### src/rtl/tile_clk_rst_ctrl.sv
// Per-tile clock-enable / reset sequencer: powers a tile up and down on a level
// request, draining NoC traffic (bounded by a timeout) before reset and clock gating.
module tile_clk_rst_ctrl #(
    parameter int unsigned RstCycles    = 8,
    parameter int unsigned IdleCycles   = 4,
    parameter int unsigned DrainTimeout = 1024
) (
    input  logic       clk_i,
    input  logic       rst_ni,
    input  logic       tile_en_i,
    input  logic       tile_idle_i,
    output logic       tile_clk_en_o,
    output logic       tile_rst_no,
    output logic       isolate_o,
    output logic       busy_o,
    output logic       drain_timeout_o,
    output logic [2:0] state_o
);

    localparam int unsigned MaxCnt = (RstCycles > DrainTimeout) ? RstCycles : DrainTimeout;
    localparam int unsigned CntW   = $clog2(MaxCnt) + 1;

    localparam logic [CntW-1:0] RstLast  = CntW'(RstCycles - 1);
    localparam logic [CntW-1:0] IdleLast = CntW'(IdleCycles - 1);
    localparam logic [CntW-1:0] TmoLast  = CntW'(DrainTimeout - 1);
    localparam logic [CntW-1:0] CntOne   = CntW'(1);

    typedef enum logic [2:0] {
        OFF      = 3'd0,
        CLK_ON   = 3'd1,
        RUN      = 3'd2,
        DRAIN    = 3'd3,
        RST_HOLD = 3'd4
    } state_e;

    state_e          state_q, state_d;
    logic [CntW-1:0] cnt_q, cnt_d;
    logic [CntW-1:0] idle_cnt_q, idle_cnt_d;
    logic [CntW-1:0] tmo_cnt_q, tmo_cnt_d;
    logic            pulse_s;

    logic            clk_en_q, clk_en_d;
    logic            rst_n_q, rst_n_d;
    logic            iso_q, iso_d;
    logic            busy_q, busy_d;
    logic            dto_q;

    // Next-state and counter update
    always_comb begin
        state_d    = state_q;
        cnt_d      = cnt_q;
        idle_cnt_d = idle_cnt_q;
        tmo_cnt_d  = tmo_cnt_q;
        pulse_s    = 1'b0;
        case (state_q)
            OFF: begin
                if (tile_en_i) begin
                    state_d = CLK_ON;
                    cnt_d   = '0;
                end else begin
                    state_d = OFF;
                end
            end
            CLK_ON: begin
                cnt_d = cnt_q + CntOne;
                if (cnt_q == RstLast) begin
                    state_d = RUN;
                end else begin
                    state_d = CLK_ON;
                end
            end
            RUN: begin
                if (!tile_en_i) begin
                    state_d    = DRAIN;
                    idle_cnt_d = '0;
                    tmo_cnt_d  = '0;
                end else begin
                    state_d = RUN;
                end
            end
            DRAIN: begin
                tmo_cnt_d = tmo_cnt_q + CntOne;
                if (tile_idle_i) begin
                    idle_cnt_d = idle_cnt_q + CntOne;
                end else begin
                    idle_cnt_d = '0;
                end
                // Abort beats idle completion, which beats timeout.
                if (tile_en_i) begin
                    state_d = RUN;
                end else if (tile_idle_i && (idle_cnt_q == IdleLast)) begin
                    state_d = RST_HOLD;
                    cnt_d   = '0;
                end else if (tmo_cnt_q == TmoLast) begin
                    state_d = RST_HOLD;
                    cnt_d   = '0;
                    pulse_s = 1'b1;
                end else begin
                    state_d = DRAIN;
                end
            end
            RST_HOLD: begin
                cnt_d = cnt_q + CntOne;
                if (cnt_q == RstLast) begin
                    state_d = OFF;
                end else begin
                    state_d = RST_HOLD;
                end
            end
            default: begin
                state_d    = OFF;
                cnt_d      = '0;
                idle_cnt_d = '0;
                tmo_cnt_d  = '0;
            end
        endcase
    end

    // Output decode from the next state so outputs are flop-driven and aligned with state
    always_comb begin
        clk_en_d = 1'b0;
        rst_n_d  = 1'b0;
        iso_d    = 1'b1;
        busy_d   = 1'b0;
        case (state_d)
            OFF:      begin clk_en_d = 1'b0; rst_n_d = 1'b0; iso_d = 1'b1; busy_d = 1'b0; end
            CLK_ON:   begin clk_en_d = 1'b1; rst_n_d = 1'b0; iso_d = 1'b1; busy_d = 1'b1; end
            RUN:      begin clk_en_d = 1'b1; rst_n_d = 1'b1; iso_d = 1'b0; busy_d = 1'b0; end
            DRAIN:    begin clk_en_d = 1'b1; rst_n_d = 1'b1; iso_d = 1'b1; busy_d = 1'b1; end
            RST_HOLD: begin clk_en_d = 1'b1; rst_n_d = 1'b0; iso_d = 1'b1; busy_d = 1'b1; end
            default:  begin clk_en_d = 1'b0; rst_n_d = 1'b0; iso_d = 1'b1; busy_d = 1'b0; end
        endcase
    end

    // State, counters and output flops
    always_ff @(posedge clk_i or negedge rst_ni) begin
        if (!rst_ni) begin
            state_q    <= OFF;
            cnt_q      <= '0;
            idle_cnt_q <= '0;
            tmo_cnt_q  <= '0;
            clk_en_q   <= 1'b0;
            rst_n_q    <= 1'b0;
            iso_q      <= 1'b1;
            busy_q     <= 1'b0;
            dto_q      <= 1'b0;
        end else begin
            state_q    <= state_d;
            cnt_q      <= cnt_d;
            idle_cnt_q <= idle_cnt_d;
            tmo_cnt_q  <= tmo_cnt_d;
            clk_en_q   <= clk_en_d;
            rst_n_q    <= rst_n_d;
            iso_q      <= iso_d;
            busy_q     <= busy_d;
            dto_q      <= pulse_s;
        end
    end

    assign tile_clk_en_o   = clk_en_q;
    assign tile_rst_no     = rst_n_q;
    assign isolate_o       = iso_q;
    assign busy_o          = busy_q;
    assign drain_timeout_o = dto_q;
    assign state_o         = state_q;

endmodule

### config.mk
export PLATFORM = ihp-sg13g2
export DESIGN_NAME = tile_clk_rst_ctrl
export DESIGN_NICKNAME = d
export VERILOG_FILES = /design/src/rtl/tile_clk_rst_ctrl.sv
export SDC_FILE = /design/constraint.sdc
export NUM_CORES = 1
export LEC_CHECK = 0
export BUFFER_PORTS_ARGS = -buffer_cell sg13g2_buf_2
export CAP_MARGIN = 20
export CORE_MARGIN = 22
export CORE_UTILIZATION = 30
export DETAILED_ROUTE_END_ITERATION = 10
export GPL_ROUTABILITY_DRIVEN = 0
export SLEW_MARGIN = 20
export SYNTH_ARGS = -nofsm -noshare
export SYNTH_HDL_FRONTEND = slang
export SYNTH_SLANG_ARGS = --single-unit
### constraint.sdc
create_clock -name clk_i -period 1.5 [get_ports clk_i]
set_clock_uncertainty 0.05 [all_clocks]
set_input_delay 0 -clock clk_i [delete_from_list [all_inputs] [get_ports clk_i]]
set_output_delay 0 -clock clk_i [all_outputs]
set_load 0.02 [all_outputs]
## Word-level counts from Yosys, hierarchy flattened

Index checks and enable logic that the tools add are counted.

| word-level totals | value |
|---|---|
| bits in registers | 41 |
| input port bits | 4 |
| output and inout port bits | 8 |

| cells by class | value |
|---|---|
| add/subtract/negate cells | 3 |
| equal/unequal tests | 15 |
| multiplexer cells | 25 |
| bitwise logic cells | 2 |
| reduce and logical (&&, ||, !) cells | 9 |

Operator list:

| cell | number |
|---|---|
| $mux 11 | 6 |
| $pmux 11 s3 | 2 |
| $pmux 11 s4 | 1 |
| $add 11x1->11 const B | 3 |
| $pmux 3 s5 | 1 |
| $eq 3x2->1 const B | 4 |
| $mux 3 | 4 |
| $eq 11x10->1 const B | 1 |
| $eq 11x2->1 const B | 1 |
| $eq 11x3->1 const B | 1 |
| $mux 1 | 10 |
| $eq 3x1->1 const B | 2 |
| $eq 3x3->1 const B | 2 |
| $ne 2x2->1 const B | 3 |
| $reduce_or 3->1 | 2 |
| $reduce_and 4->1 | 1 |
| $reduce_or 2->1 | 2 |
| $reduce_or 4->1 | 1 |
| $logic_not 3->1 | 1 |
| $ne 3x3->1 const B | 1 |
| $mux 2 | 1 |
| $not 1->1 | 2 |
| $reduce_and 2->1 | 1 |
| $logic_and 1x1->1 | 1 |

## Longest topological paths before layout

Gate-level depths: netlist (run 1).

| logic depth | value |
|---|---|
| depth after elaboration | 8 |
| depth in mapped cells | 7 |
| gate-level depth less buffers | 5 |

## Least setup slack after synthesis (run 1)

No wires, ideal clock.

| timing | value |
|---|---|
| path kind | register to register |
| start point | register state_q[2] (netlist: state_o[2]) |
| end point | register idle_cnt_q[10] |
| data arrival time | 1037 ps |
| data required time | 1323 ps |
| slack | 286 ps |
| cell stages (with the launch flop) | 8 |
| buffers on the path | 2 |
| cell sequence | dfrbpq_1 -> buf_2 -> nand2_1 -> a221oi_1 -> buf_1 -> nand2_1 -> or4_1 -> o21ai_1 |

| on the way | value |
|---|---|
| longest elaborated chain between the ends | 4 |
| elaborated cells between the ends (all ways) | 10 |

Ends and longest elaborated chain:

| what | RTL line | source |
|---|---|---|
| start, declared | 36 | `state_e state_q, state_d;` |
| start signal, assigned | 148 | `state_q <= state_d;` |
| branches (longest 4 deep; another with $pmux 11 s3) | n/a |  |
| end signal, assigned | 150 | `idle_cnt_q <= idle_cnt_d;` |
| end, declared | 38 | `logic [CntW-1:0] idle_cnt_q, idle_cnt_d;` |

Several ways; the timed one is not identified.
A chain may end at the register's enable or synchronous reset.

## Worst setup path in the final report (run 1)

| timing | value |
|---|---|
| start point | register idle_cnt_q[8] |
| end point | register cnt_q[7] |

| on the way | value |
|---|---|
| longest elaborated chain between the ends | 5 |
| elaborated cells between the ends (all ways) | 7 |

Ends and longest elaborated chain:

| what | RTL line | source |
|---|---|---|
| $eq 11x2->1 * | 91 | `end else if (tile_idle_i && (idle_cnt_q == IdleLast)) begin` |
| $logic_and 1x1->1 * | 91 |  |
| $mux 11 | 91 |  |
| $mux 11 | 89 | `if (tile_en_i) begin` |
| $pmux 11 s4 | 55 | `case (state_q)` |
| end signal, assigned | 149 | `cnt_q <= cnt_d;` |
| end, declared | 37 | `logic [CntW-1:0] cnt_q, cnt_d;` |

Mark *: on every way between the ends. The rest lies on a longest branch, timed or not. The select of a mux whose other input is x is not followed.

==> impl_metrics.tcl, run 1 <==
set metrics [dict create \
    postCtsSetupRepairBufs 0 \
    whs_ns 0.02947 \
    first_pass_iters 4 \
    n_tap_cell 0 \
    num_antenna_cells 0 \
    area_delta_synth_final_pct 7.962 \
    worst_setup_path_end_kind "flop" \
    drtAntennaViolNets 0 \
    drive_above_1_share_pct 9.091 \
    start_util_pct 31.20 \
    min_from "tile_en_i" \
    fin_cells 275 \
    final_nets 281 \
    reg2reg_depth 5 \
    core.rowCount 29 \
    clockBufferDepth 2 \
    leakage_nw 527.8 \
    rsz0062_at_grt "no" \
    cts-buffers-inserted 9 \
    r2r-end "cnt_q[7]$_DFFE_PN0P_" \
    fin_crit_ns 1.298 \
    hold_class "input port to flop" \
    crit_fanout 7 \
    core_sq_um 12420 \
    via_per_inst 6.313 \
    outcome "finished, final reports clean" \
    hold_viol 0 \
    dieHeight_um 157.6 \
    worst-slew-pin-transition_ns 0.2966 \
    vdd_ir_drop_max_v 0.006687 \
    die-area_sq_um 24850 \
    portBuffers 11 \
    grt_pass1_vias 1719 \
    drv_fanout 0 \
    slew_headroom_pct 88.17 \
    placedCellCount 265 \
    synthCells 246 \
    overflow 0 \
    clk_latency_ns 0.22 \
    track_usage_pct 3.453 \
    clk_pin_slew_ns 0.04 \
    antenna_found_initial 0 \
    fin_crit_sh_pct 86.54 \
    synth_cell_types 29 \
    clock-root-buffer "buf_4" \
    power_mw 2.987 \
    required_ns 1.55 \
    grt_pass1_wl_um 9633 \
    arrival_ns 1.34 \
    reg2reg_from "idle_cnt_q[8]$_DFFE_PN0P_" \
    fin_util_pct 33.68 \
    holdPathEnd "drain_timeout_o$_DFF_PN0_" \
    pin_count 12 \
    hold_depth 4 \
    drt-total-wl_um 5994 \
    yosysSeqAreaShare_pct 50.59 \
    drv_slew 0 \
    final_common_cell "dfrbpq_1" \
    clock-sinks 40 \
    syn_nets 250 \
    critPathKind "flop to flop" \
    setup-tns-final_ns 0 \
    ys.flop_type "dfrbpq_1" \
    dr.first_iter.drc_count 96 \
    synth-seq-cells 40 \
    maxCapViolCount 0 \
    drc_errors 0 \
    mostFrequentLayoutCells "dfrbpq_1, nor2_1, nand2_1, o21ai_1" \
    p_per_area_nw_per_um2 714.2 \
    cts_tree "done" \
    syn_area_per_cell_sq_um 15.75 \
    reg2reg_slack_ns 0.20 \
    grt_max_degree 9 \
    wl_per_cell_um 21.80 \
    synth_area_sq_um 3874 \
    via_count 1736 \
    critPathLaunchType "flop" \
    hpwlAfterDp_um 4606 \
    die_w_um 157.6 \
    h-tree-depth 3 \
    fmax_mhz 770.4 \
    setup_viol 0 \
    synth_warnings 1 \
]
-- routing by layer --
metal	up-vias	global-route usage [%]	wire, um
Metal2	766	8.041	3234
Metal3	28	5.997	2660
Metal5	-	0	0
Metal1	942	-	-
Metal4	0	0	98
-- logic make-up after synthesis --
family | count (synthesis) | synth area share, %
buf+inv | 25 | 4.216
compound gates | 54 | 13.86
simple gates | 112 | 25.53
flops | 40 | 50.59
xor+xnor | 13 | 4.871
mux | 2 | 0.9368
-- per-stage QoR --
stage | setup WS (ns) | area [sq um]
2_1_floorplan | 0.2862 | 3874
3_3_place_gp | 0.1994 | 4035
3_5_place_dp | 0.2021 | 4035
4_1_cts | 0.1909 | 4182
5_1_grt | 0.07375 | 4182
6_report | 0.2019 | 4182
-- synthesized netlist by cell type (2+ instances only) --
cell type  count  share of area (%)
a22oi_1        5                1.4
buf_1          9                1.7
buf_2          3               0.70
o21ai_1       22                5.2
dfrbpq_1      40                 51
nor2b_1        4               0.94
xor2_1        10                3.7
a21oi_1       18                4.2
nand4_1        5                1.4
nand2b_1       6                1.4
and2_1         5                1.2
nor2_1        30                5.6
xnor2_1        3                1.1
a221oi_1       3                1.1
nand2_1       22                4.1
mux2_1         2               0.94
a21o_1         6                2.0
inv_1         13                1.8
and4_1         3                1.1
and3_1         2               0.66
nor2_2         2               0.56
nand3_1       16                3.7
or2_1          2               0.47
nor4_1         6                1.7
nor3_1         5                1.2
-- worst max-delay path by stage --
stage | startpoint | end | slack, ns | cells after the start
finish | idle_cnt_q[8]$_DFFE_PN0P_ | cnt_q[7]$_DFFE_PN0P_ | 0.20 | 5
global route | idle_cnt_q[3]$_DFFE_PN0P_ | cnt_q[7]$_DFFE_PN0P_ | 0.07 | 5
CTS | idle_cnt_q[8]$_DFFE_PN0P_ | cnt_q[5]$_DFFE_PN0P_ | 0.19 | 5
detailed placement | idle_cnt_q[8]$_DFFE_PN0P_ | cnt_q[7]$_DFFE_PN0P_ | 0.20 | 5
global placement | idle_cnt_q[8]$_DFFE_PN0P_ | cnt_q[6]$_DFFE_PN0P_ | 0.20 | 5
floorplan | state_o[2]$_DFF_PN0_ | idle_cnt_q[10]$_DFFE_PN0P_ | 0.29 | 7
-- worst max-delay path, cell delays in order (launching register included) --
cell and delay, ns:
dfrbpq_1 0.21, nor4_1 0.23, and4_1 0.22, a221oi_1 0.16, nor2_2 0.20, a22oi_1 0.11
-- where the power goes --
part	switching (mW)	total [mW]	internal, mW
logic	0.485	0.772	0.287
clock network	0.226	0.446	0.220
registers	0.0928	1.77	1.68
-- sequential cells by signal (all words and copies together), names as in the netlist --
| signal | cells |
|---|---|
| tile_clk_en_o | 1 |
| tmo_cnt_q | 11 |
| tile_rst_no | 1 |
| idle_cnt_q | 11 |
| drain_timeout_o | 1 |
| isolate_o | 1 |
| busy_o | 1 |
| cnt_q | 11 |
| state_o | 2 |
-- cell type report --
cell class | count | area (sq um)
fillers | 818 | 8236
flip-flops and latches | 40 | 1960
multi-input cells | 181 | 1751
repair buffers | 32 | 270.3
clock buffers | 9 | 130.6
inverters | 13 | 70.76
-- repair_timing --
item / CTS / global route
gates resized for setup: 0 / 0
endpoints found under the hold margin: 6 / 0
hold buffers: 1 / 0
Note: power is estimated with default switching activity, not from simulation.
==> run 2, diff against run 1 <==
CORE_UTILIZATION = 60   (was 30)
PLACE_DENSITY = 0.81   (was default)
==> impl_metrics.tcl, run 2 (synthesis gave the netlist of run 1 again) <==
set metrics [dict create \
    outcome "finished, final reports clean" \
    n_tap_cell 0 \
    cts-buffers-inserted 9 \
    required_ns 1.54 \
    clk_latency_ns 0.22 \
    placed_area_sq_um 4015 \
    core.rowCount 21 \
    cts-resized-gates 0 \
    critPathLaunch "state_o[2]$_DFF_PN0_" \
    reg2reg_slack_ns 0.20 \
    start_util_pct 60.88 \
    postCtsHoldBufs 1 \
    first_pass_iters 4 \
    cp_cell_sequence "nor2_1 -> a221oi_1 -> buf_1 -> nand2_1 -> or4_1 -> o21ai_1" \
    hold_viol 0 \
    clk_pin_slew_ns 0.04 \
    whs_ns 0.01947 \
    antenna_found_initial 0 \
    drv_fanout 0 \
    r2r-end "idle_cnt_q[10]$_DFFE_PN0P_" \
    portBuffers 11 \
    via_per_inst 6.498 \
    track_usage_pct 5.549 \
    pin_count 12 \
    via_count 1774 \
    p_per_area_nw_per_um2 714.5 \
    power_mw 2.974 \
    endpoint "idle_cnt_q[10]$_DFFE_PN0P_" \
    reg.largest.list "cnt_q: 11 flops, idle_cnt_q: 11 flops, tmo_cnt_q: 11 flops" \
    wl_metal2_um 3458 \
    slew_headroom_pct 88.57 \
    dr.first_iter.drc_count 91 \
    hpwlAfterDp_um 4461 \
    critPathLaunchType "flop" \
    cp_slowest_cell "dfrbpq_1" \
    setup_viol 0 \
    drt-total-wl_um 5877 \
    hold_depth 4 \
    maxCapViolCount 0 \
    fin_crit_sh_pct 86.40 \
    num_antenna_cells 0 \
    reg2reg_from "state_o[2]$_DFF_PN0_" \
    postCtsSetupRepairBufs 0 \
    h-tree-depth 3 \
    dp_worst_setup_slack_ns 0.2283 \
    worst_setup_path_end_kind "flop" \
    crit_fanout 8 \
    drc_errors 0 \
    final_common_cell "dfrbpq_1" \
    final_cell_area_sq_um 4162 \
    drive_above_1_share_pct 9.158 \
    highest-signal-layer "Metal5" \
    clockBufferDepth 2 \
    grt_max_degree 9 \
    arrival_ns 1.33 \
    grt_pass1_vias 1692 \
    critPathKind "flop to flop" \
    worst-slew-pin-transition_ns 0.2866 \
    area_delta_synth_final_pct 7.447 \
    overflow 0 \
    worst_slack_ns 0.2041 \
    vdd_ir_drop_max_v 0.003651 \
    grt_pass1_wl_um 9756 \
    die-area_sq_um 15460 \
    fmax_mhz 771.6 \
    die_w_um 124.4 \
    cts_tree "done" \
    setup-tns-final_ns 0 \
    leakage_nw 157.1 \
    dieHeight_um 124.4 \
    fin_crit_ns 1.296 \
    fin_util_pct 65.41 \
    mostFrequentLayoutCells "dfrbpq_1, nor2_1, nand2_1, o21ai_1, a21oi_1" \
    placedCellCount 263 \
    reg2reg_depth 6 \
    fillers 317 \
    wl_per_cell_um 21.53 \
    max_stage_delay_ns 0.23 \
    hold_class "input port to flop" \
    core_sq_um 6363 \
    drv_slew 0 \
    clock-root-buffer "buf_4" \
    drtAntennaViolNets 0 \
    clock-sinks 40 \
    final_nets 279 \
    wl_metal3_um 2282 \
    rsz0062_at_grt "no" \
    fin_cells 273 \
    wl_metal4_um 128 \
]
[run 2: area by class of cell]
class	instances	area [sq um]	share of cell area, %
clock buffer	9	130.6	3.139
inverter	13	70.76	1.700
multi-input combinational	181	1751	42.07
sequential	40	1960	47.08
timing repair buffer	30	250.4	6.016
[run 2: power by group]
group	switching (mW)	internal [mW]
combinational	0.488	0.274
sequential	0.0943	1.68
clock	0.223	0.220
total	0.804	2.17
[run 2: worst min path at each step]
| stage | end | startpoint |
|---|---|---|
| 2_1_floorplan | busy_o$_DFF_PN0_ | rst_ni |
| 3_3_place_gp | cnt_q[2]$_DFFE_PN0P_ | rst_ni |
| 3_5_place_dp | cnt_q[2]$_DFFE_PN0P_ | rst_ni |
| 4_1_cts | drain_timeout_o$_DFF_PN0_ | tile_en_i |
| 5_1_grt | drain_timeout_o$_DFF_PN0_ | tile_en_i |
| 6_report | drain_timeout_o$_DFF_PN0_ | tile_en_i |
[run 2: layer usage]
metal   vias up  global-route usage, %
Metal3       34                  7.787
Metal5        -                      0
Metal2      801                  15.40
Metal1      937                      -
Metal4        2                      0
[run 2: critical path, delay by kind of cell (launching register included)]
family,cells,cell delay (ns)
buffers and inverters,1,0.19
AND/OR/NAND/NOR,3,0.48
flip-flops,1,0.23
AO/OA/AOI/OAI,2,0.21
==> run 3, diff against run 2 <==
--- a/config.mk
+++ b/config.mk
@@ -11,2 +11,3 @@
 export CORE_UTILIZATION = 60
+export CTS_CLUSTER_DIAMETER = 200
 export DETAILED_ROUTE_END_ITERATION = 10
==> constraint.sdc (replaced) <==
create_clock -name clk_i -period 1.5 [get_ports clk_i]
set_clock_uncertainty 0.05 [all_clocks]
set_input_delay 0.225 -clock clk_i [delete_from_list [all_inputs] [get_ports clk_i]]
set_output_delay 0.225 -clock clk_i [all_outputs]
set_load 0.02 [all_outputs]
==> impl_metrics.tcl, run 3 (synthesis gave the netlist of run 1 again) <==
set metrics [dict create \
    drive_above_1_share_pct 9.124 \
    reg2reg_depth 5 \
    antenna_found_initial 0 \
    clockBufferDepth 2 \
    track_usage_pct 5.589 \
    reg2reg_slack_ns 0.15 \
    clock-sinks 40 \
    n_tap_cell 0 \
    final_common_cell "dfrbpq_1" \
    setup_viol 0 \
    hold_viol 0 \
    grt_pass1_vias 1681 \
    first_pass_iters 4 \
    postCtsSetupRepairBufs 0 \
    die-area_sq_um 15460 \
    fin_crit_sh_pct 90.19 \
    pin_count 12 \
    reg2reg_from "idle_cnt_q[8]$_DFFE_PN0P_" \
    via_per_inst 6.438 \
    hpwlAfterDp_um 4466 \
    dieHeight_um 124.4 \
    crit_fanout 7 \
    grt_max_degree 9 \
    cp_cell_sequence "nor4_1 -> and4_1 -> a221oi_1 -> nor2_2 -> a22oi_1" \
    p_per_area_nw_per_um2 714.9 \
    worst-slew-pin-transition_ns 0.3041 \
    clk_latency_ns 0.22 \
    start_util_pct 60.88 \
    maxCapViolCount 0 \
    fin_util_pct 65.38 \
    cp_slowest_cell "nor4_1" \
    clock-root-buffer "buf_4" \
    num_antenna_cells 0 \
    h-tree-depth 3 \
    required_ns 1.55 \
    area_delta_synth_final_pct 7.400 \
    top_usage_layer "Metal2" \
    max_stage_delay_ns 0.27 \
    core.rowCount 21 \
    clk_pin_slew_ns 0.04 \
    leakage_nw 153.8 \
    drv_fanout 0 \
    drt-total-wl_um 5928 \
    rsz0062_at_grt "no" \
    r2r-end "cnt_q[6]$_DFFE_PN0P_" \
    outcome "finished, final reports clean" \
    cts-resized-gates 0 \
    drv_slew 0 \
    vdd_ir_drop_max_v 0.006377 \
    reg.largest.list "cnt_q: 11 flops, idle_cnt_q: 11 flops, tmo_cnt_q: 11 flops" \
    drc_errors 0 \
    wl_per_cell_um 21.64 \
    grt_util_metal2_pct 15.22 \
    globalRoutemetal3Util_pct 8.062 \
    portBuffers 11 \
    fmax_mhz 739.2 \
    dr.first_iter.drc_count 69 \
    worst_setup_path_end_kind "flop" \
    overflow 0 \
    arrival_ns 1.40 \
    via_count 1764 \
    hold_class "input port to async pin" \
    critPathLaunchType "flop" \
    cts-buffers-inserted 9 \
    cts_tree "done" \
    setup-tns-final_ns 0 \
    final_nets 280 \
    postCtsHoldBufs 0 \
    critPathKind "flop to flop" \
    drtAntennaViolNets 0 \
    mostFrequentLayoutCells "dfrbpq_1, nor2_1, nand2_1, o21ai_1" \
    metal4_usage_pct 0 \
    slew_headroom_pct 87.87 \
    grt_pass1_wl_um 9936 \
    core_sq_um 6363 \
    die_w_um 124.4 \
    fin_crit_ns 1.353 \
]
run 3: cell types whose count changed in the layout (fill, tap and decap cells not counted), sizes merged:
cell / delta
dlygate4sd3: -1
buf: +2
run 3: worst max-delay path by stage:
stage / startpoint / to / cells after the start / slack [ns]
2_1_floorplan: state_o[2]$_DFF_PN0_ / idle_cnt_q[10]$_DFFE_PN0P_ / 7 / 0.29
6_report: idle_cnt_q[8]$_DFFE_PN0P_ / cnt_q[6]$_DFFE_PN0P_ / 5 / 0.15
3_3_place_gp: idle_cnt_q[8]$_DFFE_PN0P_ / cnt_q[6]$_DFFE_PN0P_ / 5 / 0.21
3_5_place_dp: idle_cnt_q[8]$_DFFE_PN0P_ / cnt_q[6]$_DFFE_PN0P_ / 5 / 0.18
4_1_cts: idle_cnt_q[8]$_DFFE_PN0P_ / cnt_q[6]$_DFFE_PN0P_ / 5 / 0.12
5_1_grt: idle_cnt_q[8]$_DFFE_PN0P_ / cnt_q[6]$_DFFE_PN0P_ / 5 / 0.05
run 3: critical path, delay by kind of cell (launching register included):
kind	cells	cell delay (ns)
AOI/OAI and AO/OA	2	0.26
and+or+nand+nor	3	0.70
DFF	1	0.22
run 3: routing by layer:
layer	wire (um)	vias up
Metal5	0	-
Metal3	2446	48
Metal2	3228	780
Metal4	253	0
Metal1	-	936
run 3: area by class of cell:
| cell class | instances | area (sq um) |
|---|---|---|
| fill | 332 | 2203 |
| sequential | 40 | 1960 |
| multi-input combinational | 181 | 1751 |
| timing repair buffer | 31 | 248.6 |
| clock buffer | 9 | 130.6 |
| inverter | 13 | 70.76 |
run 3: metrics by stage:
step | std cells | hold slack (ns) | instance area (sq um) | worst slack [ns] | total power [mW]
after floorplan | 246 | 0.2178 | 3874 | 0.2862 | 2.315
after global placement | 265 | 0.2330 | 4030 | 0.2093 | 2.531
after detailed placement | 265 | 0.2312 | 4030 | 0.1761 | 2.544
after CTS | 274 | 0.1893 | 4160 | 0.1243 | 2.990
after global routing | 274 | 0.1798 | 4160 | 0.05085 | 3.128
final | 274 | 0.2003 | 4160 | 0.1472 | 2.974
run 3: where the power goes:
part | total, mW | internal (mW) | switching (mW)
clock | 0.449 | 0.220 | 0.229
sequential | 1.78 | 1.68 | 0.101
combinational | 0.748 | 0.274 | 0.475
